File: src/rtl/piece_position_tracker_pkg.sv
// Shared tracker state encoding, default board geometry and small sizing helpers.
package piece_position_tracker_pkg;

  localparam int unsigned DEF_BOARD_W   = 10;
  localparam int unsigned DEF_BOARD_H   = 20;
  localparam int unsigned DEF_SPAWN_COL = 4;

  typedef enum logic [2:0] {
    ST_IDLE,
    ST_SPAWN,
    ST_ACTIVE,
    ST_LOCKED,
    ST_TOPOUT
  } trk_state_e;

  function automatic int unsigned cnt_width(input int unsigned max_val);
    return (max_val < 2) ? 1 : $clog2(max_val + 1);
  endfunction

endpackage

File: src/rtl/piece_position_tracker_if.sv
// Request/status bundle between the game-side logic and the piece position tracker.
interface piece_position_tracker_if #(
  parameter int unsigned LOC_W = 8
);
  logic             spawn_req;
  logic             spawn_blocked;
  logic             fall_tick;
  logic             collide_below;
  logic             move_valid;
  logic [LOC_W-1:0] move_loc;
  logic             drop_valid;
  logic [LOC_W-1:0] drop_loc;
  logic [LOC_W-1:0] location;
  logic [LOC_W-1:0] location_prev;
  logic             move_ack;
  logic             lock_pulse;
  logic             topout;
  logic             active;

  modport master (
    output spawn_req, spawn_blocked, fall_tick, collide_below,
           move_valid, move_loc, drop_valid, drop_loc,
    input  location, location_prev, move_ack, lock_pulse, topout, active
  );

  modport slave (
    input  spawn_req, spawn_blocked, fall_tick, collide_below,
           move_valid, move_loc, drop_valid, drop_loc,
    output location, location_prev, move_ack, lock_pulse, topout, active
  );
endinterface

File: src/rtl/piece_position_tracker_lock_delay_counter.sv
// Grounded-tick lock counter plus the per-piece budget of move-triggered counter resets.
module piece_position_tracker_lock_delay_counter
  import piece_position_tracker_pkg::*;
#(
  parameter int unsigned LOCK_DELAY  = 2,
  parameter int unsigned LOCK_RESETS = 15
) (
  input  logic clk,
  input  logic rst,
  input  logic tick_i,
  input  logic grounded_i,
  input  logic move_reset_i,
  input  logic clear_i,
  output logic expire_o
);

  localparam int unsigned LW = cnt_width(LOCK_DELAY);
  localparam int unsigned RW = cnt_width(LOCK_RESETS);

  logic [LW-1:0] lock_cnt_q, lock_cnt_d;
  logic [RW-1:0] reset_cnt_q, reset_cnt_d;

  always_comb begin
    lock_cnt_d  = lock_cnt_q;
    reset_cnt_d = reset_cnt_q;
    expire_o    = 1'b0;
    if (clear_i) begin
      lock_cnt_d  = '0;
      reset_cnt_d = '0;
    end else if (tick_i) begin
      if (!grounded_i) begin
        lock_cnt_d = '0;
      end else if (lock_cnt_q >= LW'(LOCK_DELAY - 1)) begin
        expire_o   = 1'b1;
      end else begin
        lock_cnt_d = lock_cnt_q + 1'b1;
      end
    end else if (move_reset_i && (reset_cnt_q < RW'(LOCK_RESETS))) begin
      // Once the reset budget is spent, moves no longer postpone the lock.
      lock_cnt_d  = '0;
      reset_cnt_d = reset_cnt_q + 1'b1;
    end
  end

  always_ff @(posedge clk) begin
    if (rst) begin
      lock_cnt_q  <= '0;
      reset_cnt_q <= '0;
    end else begin
      lock_cnt_q  <= lock_cnt_d;
      reset_cnt_q <= reset_cnt_d;
    end
  end

endmodule

File: src/rtl/piece_position_tracker.sv
// Active-piece anchor register with spawn retry, gravity, moves, hard drop, lock delay and top-out.
module piece_position_tracker
  import piece_position_tracker_pkg::*;
#(
  parameter int unsigned BOARD_W     = DEF_BOARD_W,
  parameter int unsigned BOARD_H     = DEF_BOARD_H,
  parameter int unsigned HIDDEN_ROWS = 2,
  parameter int unsigned SPAWN_COL   = DEF_SPAWN_COL,
  parameter int unsigned LOC_W       = 8,
  parameter int unsigned LOCK_DELAY  = 2,
  parameter int unsigned LOCK_RESETS = 15
) (
  input  logic                     clk,
  input  logic                     rst,
  piece_position_tracker_if.slave  bus
);

  localparam int unsigned SPAWN_ROW = BOARD_H - 1;
  localparam int unsigned TOP_ROW   = SPAWN_ROW + HIDDEN_ROWS;
  localparam int unsigned NUM_CELLS = BOARD_W * (BOARD_H + HIDDEN_ROWS);
  localparam int unsigned ROW_W     = cnt_width(TOP_ROW);
  localparam logic [LOC_W-1:0] SPAWN_LOC = LOC_W'(SPAWN_ROW * BOARD_W + SPAWN_COL);
  localparam logic [LOC_W-1:0] STEP      = LOC_W'(BOARD_W);

  function automatic logic [ROW_W-1:0] row_of(input logic [LOC_W-1:0] l);
    return ROW_W'(32'(l) / BOARD_W);
  endfunction

  trk_state_e       state_q, state_d;
  logic [LOC_W-1:0] loc_q, loc_d, loc_prev_q;
  logic [ROW_W-1:0] row_q, row_d;
  logic             ack_q, ack_d;
  logic             lock_q, lock_d;
  logic             topout_q, topout_d;

  logic grounded, move_ok;
  logic cnt_tick, cnt_move, cnt_clear, expire;

  assign grounded  = bus.collide_below || (row_q == '0);
  assign move_ok   = 32'(bus.move_loc) < NUM_CELLS;
  assign cnt_clear = (state_q == ST_SPAWN) && !bus.spawn_blocked;
  assign cnt_tick  = (state_q == ST_ACTIVE) && !bus.drop_valid && bus.fall_tick;
  assign cnt_move  = (state_q == ST_ACTIVE) && !bus.drop_valid && !bus.fall_tick
                     && bus.move_valid && move_ok;

  piece_position_tracker_lock_delay_counter #(
    .LOCK_DELAY  (LOCK_DELAY),
    .LOCK_RESETS (LOCK_RESETS)
  ) u_lock_cnt (
    .clk          (clk),
    .rst          (rst),
    .tick_i       (cnt_tick),
    .grounded_i   (grounded),
    .move_reset_i (cnt_move),
    .clear_i      (cnt_clear),
    .expire_o     (expire)
  );

  always_comb begin
    state_d  = state_q;
    loc_d    = loc_q;
    row_d    = row_q;
    ack_d    = 1'b0;
    lock_d   = 1'b0;
    topout_d = topout_q;
    unique case (state_q)
      ST_IDLE, ST_LOCKED: begin
        if (bus.spawn_req) begin
          state_d = ST_SPAWN;
          loc_d   = SPAWN_LOC;
          row_d   = ROW_W'(SPAWN_ROW);
        end
      end
      ST_SPAWN: begin
        if (!bus.spawn_blocked) begin
          state_d = ST_ACTIVE;
        end else if (row_q < ROW_W'(TOP_ROW)) begin
          row_d = row_q + 1'b1;
          loc_d = loc_q + STEP;
        end else begin
          state_d  = ST_TOPOUT;
          topout_d = 1'b1;
        end
      end
      ST_ACTIVE: begin
        // Drop beats gravity beats move; a losing move simply gets no ack.
        if (bus.drop_valid) begin
          loc_d   = bus.drop_loc;
          row_d   = row_of(bus.drop_loc);
          lock_d  = 1'b1;
          state_d = ST_LOCKED;
        end else if (bus.fall_tick) begin
          if (!grounded) begin
            loc_d = loc_q - STEP;
            row_d = row_q - 1'b1;
          end else if (expire) begin
            lock_d  = 1'b1;
            state_d = ST_LOCKED;
          end
        end else if (cnt_move) begin
          loc_d = bus.move_loc;
          row_d = row_of(bus.move_loc);
          ack_d = 1'b1;
        end
      end
      ST_TOPOUT: ;
      default: state_d = ST_IDLE;
    endcase
  end

  always_ff @(posedge clk) begin
    if (rst) begin
      state_q    <= ST_IDLE;
      loc_q      <= SPAWN_LOC;
      loc_prev_q <= SPAWN_LOC;
      row_q      <= ROW_W'(SPAWN_ROW);
      ack_q      <= 1'b0;
      lock_q     <= 1'b0;
      topout_q   <= 1'b0;
    end else begin
      state_q    <= state_d;
      loc_q      <= loc_d;
      loc_prev_q <= loc_q;
      row_q      <= row_d;
      ack_q      <= ack_d;
      lock_q     <= lock_d;
      topout_q   <= topout_d;
    end
  end

  assign bus.location      = loc_q;
  assign bus.location_prev = loc_prev_q;
  assign bus.move_ack      = ack_q;
  assign bus.lock_pulse    = lock_q;
  assign bus.topout        = topout_q;
  assign bus.active        = (state_q == ST_ACTIVE);

endmodule

File: src/flat_wrapper.sv
// flat-port wrapper written by rule: the top's interface ports become plain ports
module piece_position_tracker_flat import piece_position_tracker_pkg::*;
#(
  parameter int unsigned BOARD_W     = DEF_BOARD_W,
  parameter int unsigned BOARD_H     = DEF_BOARD_H,
  parameter int unsigned HIDDEN_ROWS = 2,
  parameter int unsigned SPAWN_COL   = DEF_SPAWN_COL,
  parameter int unsigned LOC_W       = 8,
  parameter int unsigned LOCK_DELAY  = 2,
  parameter int unsigned LOCK_RESETS = 15
)
  (clk, rst, bus_spawn_req, bus_spawn_blocked, bus_fall_tick, bus_collide_below, bus_move_valid, bus_move_loc, bus_drop_valid, bus_drop_loc, bus_location, bus_location_prev, bus_move_ack, bus_lock_pulse, bus_topout, bus_active);
  piece_position_tracker_if #(.LOC_W(LOC_W)) bus_i ();
  input  logic clk;
  input  logic rst;
  input wire logic [$bits(bus_i.spawn_req)-1:0] bus_spawn_req;
  input wire logic [$bits(bus_i.spawn_blocked)-1:0] bus_spawn_blocked;
  input wire logic [$bits(bus_i.fall_tick)-1:0] bus_fall_tick;
  input wire logic [$bits(bus_i.collide_below)-1:0] bus_collide_below;
  input wire logic [$bits(bus_i.move_valid)-1:0] bus_move_valid;
  input wire logic [$bits(bus_i.move_loc)-1:0] bus_move_loc;
  input wire logic [$bits(bus_i.drop_valid)-1:0] bus_drop_valid;
  input wire logic [$bits(bus_i.drop_loc)-1:0] bus_drop_loc;
  output wire logic [$bits(bus_i.location)-1:0] bus_location;
  output wire logic [$bits(bus_i.location_prev)-1:0] bus_location_prev;
  output wire logic [$bits(bus_i.move_ack)-1:0] bus_move_ack;
  output wire logic [$bits(bus_i.lock_pulse)-1:0] bus_lock_pulse;
  output wire logic [$bits(bus_i.topout)-1:0] bus_topout;
  output wire logic [$bits(bus_i.active)-1:0] bus_active;
  assign bus_i.spawn_req = bus_spawn_req;
  assign bus_i.spawn_blocked = bus_spawn_blocked;
  assign bus_i.fall_tick = bus_fall_tick;
  assign bus_i.collide_below = bus_collide_below;
  assign bus_i.move_valid = bus_move_valid;
  assign bus_i.move_loc = bus_move_loc;
  assign bus_i.drop_valid = bus_drop_valid;
  assign bus_i.drop_loc = bus_drop_loc;
  assign bus_location = bus_i.location;
  assign bus_location_prev = bus_i.location_prev;
  assign bus_move_ack = bus_i.move_ack;
  assign bus_lock_pulse = bus_i.lock_pulse;
  assign bus_topout = bus_i.topout;
  assign bus_active = bus_i.active;
  piece_position_tracker #(.BOARD_W(BOARD_W), .BOARD_H(BOARD_H), .HIDDEN_ROWS(HIDDEN_ROWS), .SPAWN_COL(SPAWN_COL), .LOC_W(LOC_W), .LOCK_DELAY(LOCK_DELAY), .LOCK_RESETS(LOCK_RESETS)) u_core (.clk(clk), .rst(rst), .bus(bus_i));
endmodule
File: config.mk
export PLATFORM = asap7
export DESIGN_NAME = piece_position_tracker_flat
export DESIGN_NICKNAME = d
export VERILOG_FILES = /design/src/rtl/piece_position_tracker_pkg.sv /design/src/rtl/piece_position_tracker_if.sv /design/src/rtl/piece_position_tracker_lock_delay_counter.sv /design/src/rtl/piece_position_tracker.sv /design/src/flat_wrapper.sv
export SDC_FILE = /design/constraint.sdc
export NUM_CORES = 1
export LEC_CHECK = 0
export ABC_CLOCK_PERIOD_IN_PS = 230
export BUFFER_PORTS_ARGS = -buffer_cell BUFx2_ASAP7_75t_R
export CAP_MARGIN = 25
export CORE_UTILIZATION = 45
export CORNER = BC
export DETAILED_ROUTE_END_ITERATION = 12
export PLACE_DENSITY = 0.63
export SYNTH_ARGS = -nofsm -noshare
export SYNTH_HDL_FRONTEND = slang
export SYNTH_SLANG_ARGS = --single-unit
export TNS_END_PERCENT = 1
File: constraint.sdc
# times in ps, capacitances in fF
create_clock -name clk -period 230 [get_ports clk]
set_clock_uncertainty 10 [all_clocks]
set_input_delay 23 -clock clk [delete_from_list [all_inputs] [get_ports clk]]
set_output_delay 23 -clock clk [all_outputs]
set_load 2 [all_outputs]
# [After elaboration in Yosys (flattened, before gate mapping)]
# Index checks and enable logic that the tools add are counted.
[totals] in_bits=24 wordCells=100 ff_bits=33
[classes] magnitude_cmp=4 reduce_logical=24 eq_ne=14 muxes=37 n_div=2 addsub=6 n_bitwise=4
[op_table] operator="divider 8 x 4 -> 32 bit, second input constant" count=2
[op_table] operator="two-way mux 8 bit" count=7
[op_table] operator="two-way mux 5 bit" count=7
[op_table] operator="one-hot mux 8 bit (3 select lines)" count=1
[op_table] operator="two-way mux 3 bit" count=7
[op_table] operator="one-hot mux 5 bit (3 select lines)" count=1
[op_table] operator="one-hot mux 3 bit (4 select lines)" count=1
[op_table] operator="AND reduction 6 bit" count=2
[op_table] operator="two-way mux 1 bit" count=9
[op_table] operator="inequality test 3 bit, second input constant" count=3
[op_table] operator="adder 8 x 4 -> 8 bit, second input constant" count=1
[op_table] operator="< comparator 8 bit, second input constant" count=1
[op_table] operator="two-way mux 2 bit" count=4
[op_table] operator="subtractor 8 x 4 -> 8 bit, second input constant" count=1
[op_table] operator="logical AND 1 bit" count=7
[op_table] operator="== test 3 x 2 -> 1 bit, second input constant" count=2
[op_table] operator="inequality test 2 bit, second input constant" count=3
[op_table] operator="inequality test 3 x 2 -> 1 bit, second input constant" count=2
[op_table] operator="OR reduction 2 bit" count=3
[op_table] operator="adder 5 x 1 -> 5 bit, second input constant" count=1
[op_table] operator="logical NOT 5 bit" count=1
[op_table] operator="< comparator 5 bit, second input constant" count=1
[op_table] operator="subtractor 5 x 1 -> 5 bit, second input constant" count=1
[op_table] operator="adder 4 x 1 -> 4 bit, second input constant" count=1
[op_table] operator="16 further kinds" count=22

# [Logic depth before layout (Yosys ltp)]
[depth] word_depth=10 mapped_depth=9

# [Cells and area by module]
# A second synthesis with hierarchy kept.
[hier_totals] hier_cells=410 hier_area_um2=45.723
[by_module_without_submodules] module="piece_position_tracker" cells_each=375 n_inst=1 area_each_um2=41.378
[by_module_without_submodules] module="piece_position_tracker_lock_delay_counter" cells_each=35 n_inst=1 area_each_um2=4.345

# [Least setup slack after synthesis]
# Ideal clock, no wire load.
[synth_timing] path_type="reg-to-reg" from="register u_core.state_q[0]" to="register u_core.loc_q[5] (netlist: u_core.bus.location[5])" setup_ps=15.1 required_time_ps=204.9 path_slack_ps=12.6 stages_incl_launch_ff=9 path_buffers=2 arrival_ps=192.4 path_cell_list="DFFHQNx1 -> BUFx3 -> INVx2 -> OR4x2 -> NOR2x1 -> AO21x2 -> BUFx6f -> OA21x2 -> OA21x2"
[synth_via] elab_chain_cells=7 word_cells_on_any_way=17
[synth_rtl] item="start: declaration" line="piece_position_tracker.sv:29" rtl="trk_state_e state_q, state_d;"
[synth_rtl] item="start signal: assignment" line="piece_position_tracker.sv:121" rtl="state_q <= state_d;"
[synth_rtl] item="== test 3 x 2 -> 1 bit" line="piece_position_tracker.sv:43, piece_position_tracker.sv:66"
[synth_rtl] item="logical AND 1 bit (2 in a row)" line="piece_position_tracker.sv:43" rtl="assign cnt_move = (state_q == ST_ACTIVE) && !bus.drop_valid && !bus.fall_tick"
[synth_rtl] item="logical AND 1 bit (2 in a row)" line="piece_position_tracker.sv:44" rtl="&& bus.move_valid && move_ok;"
[synth_rtl] item="inequality test 4 x 3 -> 1 bit (no line)"
[synth_rtl] item="AND reduction 6 bit (no line)"
[synth_rtl] item="end signal: assignment" line="piece_position_tracker.sv:122" rtl="loc_q <= loc_d;"
[synth_rtl] item="end: declaration" line="piece_position_tracker.sv:30" rtl="logic [LOC_W-1:0] loc_q, loc_d, loc_prev_q;"
# Several ways; a longest one is shown, not always the timed one.
# A chain may end at the register's enable or synchronous reset.

# [Worst setup path in the final report]
[layout_timing] from="register u_core.state_q[1]" to="register u_core.loc_q[5] (netlist: u_core.bus.location[5])"
# The elaborated chain is that of the path after synthesis.

==> out/summary.txt <==
most common cell type on the critical path - OA21x2
mapped cell area - 43.8 sq um
row cnt - 36
ANT nets after route - 0
ANT cells - 0
Setup-failing EPs final - 0
clock sink count - 33
asr flop ratio synth - 0%
worst-skew pair later-pin latency - 39 ps
leading area contributor after synthesis - DFFHQNx1
Final Hold Fails - 0
Clock Tree Root - BUFx2
pwr dens - 28200 nW/um^2
DR iter-0 viols - 140
Worst Setup SP - u_core.state_q[1]$_SDFFE_PP0P_
multi-input logic area - 28.9 sq um
initial core utilization - 45.8%
Synth Instances - 386
Netlist cell types - 40
Synth Flop Type - DFFHQNx1
Worst R2R Setup Slack - 6 ps
worst-margin pin slew - 61.9 ps
CP cell instances - AND2x2 -> AO211x2 -> OA211x2 -> NAND2x1 -> AO21x2 -> BUFx3 -> OA21x2 -> OA21x2
largest family of logic cells by synthesized area - compound AO/OA/AOI/OAI gates
crit path kind - reg -> reg
post-synth net total - 410
outcome - finished clean
CTS tree - built
setup tns final - 0 ps
# fillers - 566
share of layout cells above drive strength 1 - 42.3%
fmax - 4460 MHz
top post-synthesis cells by area - DFFHQNx1, AO21x1, NAND2x1
Largest stage delay, worst path - 56 ps
share of the synthesized area in the top cell type - 22.0%
origin of the worst min-delay path - bus_spawn_blocked
largest net degree at the start of global routing - 16
IO buf count - 43
Reg area - 9.64 sq um
Detailed Routing Iterations Pass 1 - 4
commonest non-fill, non-tap cell in the layout - BUFx2
RSZ-0062 raised after global routing - false
layout net count - 465
cells on worst reg2reg path - 8
gr usage total - 8.42%
Die W - 11.9 um
VDD IR max - 8.19 mV
via count - 3621
Critical Path RT - 252 ps
Simple-Gate Fraction of Synth Area - 27.6%
H-tree depth - 2
Pleak - 32.6 nW
chip height - 11.9 um
number of global-route vias before repair - 3337
Hold Path Depth - 4
Adder-Cell Fraction of Synth Area - 1.20%
yosys warns - 1
die footprint - 141 sq um
I/O pin count - 44
Compound-Gate Fraction of Synth Area - 32.5%
post-synthesis xor/xnor area fraction - 4.76%
first-pass GRT wire length - 1540 um
WL/cell - 1.83 um
crit-path max FO - 8
fin worst setup slack - 5.92 ps
Hold Crit Class - in -> reg
Min-Delay Endpoint - u_core.bus.topout$_SDFFE_PP0P_
fin crit share - 97.4%
area grow syn2layout - 15.1%
number of buffers created by CTS - 5
max-cap violations - 0
commonest cells after routing, fill and taps aside - BUFx2, INVx1, AO21x1, BUFx3, DFFHQNx1
RePlAce Congestion - 0.602
area of the core - 95.5 sq um
#FFs+latches synth - 33
DR vias/cell - 7.04
clk slew on worst S/H paths - 25 ps
# Post-CTS Setup Buffers - 0
Slowest-stage cell, CP - DFFHQNx1
Syn Area/Cell - 0.113 sq um
post-synthesis sequential area ratio - 22.0%
crit start category - flip-flop
DRC - 0
CP Capture Type - flip-flop
Post-Route WL - 943 um
r2r endpoint - u_core.bus.location[5]$_SDFFE_PP0P_
CP Data Arrival Time - 246 ps
Slew HR - 80.7%
hpwl dp - 735 um
final global-route overflow total - 0
Clock Tree Buf Depth - 2
final worst path period need - 224 ps
r2r startpoint - u_core.state_q[1]$_SDFFE_PP0P_
Post-Place Worst Slack - 2.63 ps
Slew Viols, Final - 0
## cell type report
class / instances / area share [%]
clock buffer: 8 / 1.79
inverter: 50 / 4.52
multi-input combinational: 270 / 57.4
sequential: 33 / 19.1
tap: 72 / 4.17
timing repair buffer: 81 / 13.0
## registers in the layout (all words and copies together), names as in the netlist
signal / count
u_core.bus.location: 8
u_core.bus.location_prev: 8
u_core.bus.lock_pulse: 1
u_core.bus.move_ack: 1
u_core.bus.topout: 1
u_core.row_q: 5
u_core.state_q: 3
u_core.u_lock_cnt.lock_cnt_q: 2
u_core.u_lock_cnt.reset_cnt_q: 4
## report_power, final
part	switching, mW	internal [mW]	total, mW
logic	0.415	0.462	0.878
registers	0.0587	0.316	0.375
clock network	0.0775	0.0932	0.171
## through the flow
| step | area [sq um] | utilization [%] | power, mW | hold slack, ps | instances |
|---|---|---|---|---|---|
| finish | 50.4 | 52.7 | 1.42 | 5.38 | 514 |
| global route | 50.4 | 52.7 | 1.47 | 5.30 | 514 |
| CTS | 50.3 | 52.6 | 1.42 | 0.800 | 513 |
| detailed placement | 49.2 | 51.5 | 1.26 | 27.0 | 503 |
| global placement | 49.2 | 51.5 | 1.25 | 26.3 | 503 |
| floorplan | 43.8 | - | 1.09 | 15.0 | 386 |
## synth_stat cells, types with 7 or more instances
library cell,count
AND2x2,18
AND3x1,14
AND4x1,12
AO21x1,35
AO221x1,11
AO32x1,7
AOI21x1,7
BUFx2,17
BUFx3,9
DFFHQNx1,33
INVx1,45
NAND2x1,30
NOR2x1,13
OA211x2,17
OA21x2,19
OAI21x1,9
OR2x2,9
OR3x1,22
OR4x1,9
XNOR2x2,10
## per-layer routing
metal | routed length [um] | track usage (%)
M2 | 388 | 20.2
M3 | 453 | 16.7
M4 | 81 | 1.86
M5 | 19 | 2.02
M6 | 0 | 0
M7 | 0 | 0
## cells by family (layout without fill, tap and decap cells)
group / count (synthesis) / in the layout
buffers and inverters: 83 / 139
AOI/OAI and AO/OA: 121 / 121
xor gates and xnor gates: 13 / 13
DFF: 33 / 33
and+or+nand+nor: 132 / 132
adders and majority gates: 4 / 4
## critical path, delay by kind of cell, from the launching register on
kind,cells,cell delay [ps]
buffers and inverters,1,20
AOI/OAI and AO/OA,5,94
and+or+nand+nor,2,37
DFF,1,56
## worst max path at each step
stage	slack, ps	cells past startpoint	end
finish	6	8	u_core.bus.location[5]$_SDFFE_PP0P_
global route	1	8	u_core.bus.location[5]$_SDFFE_PP0P_
CTS	4	8	u_core.bus.location[6]$_SDFFE_PP1P_
detailed placement	3	8	u_core.bus.location[6]$_SDFFE_PP1P_
global placement	6	8	u_core.bus.location[5]$_SDFFE_PP0P_
floorplan	13	8	u_core.bus.location[5]$_SDFFE_PP0P_
## timing repair
action / CTS / global route
hold endpoints to repair: 8 / 1
hold buffers: 2 / 1
endpoints found under the setup margin: 0 / 1
gates resized for setup: 0 / 1
(Power assumes the default switching activity.)
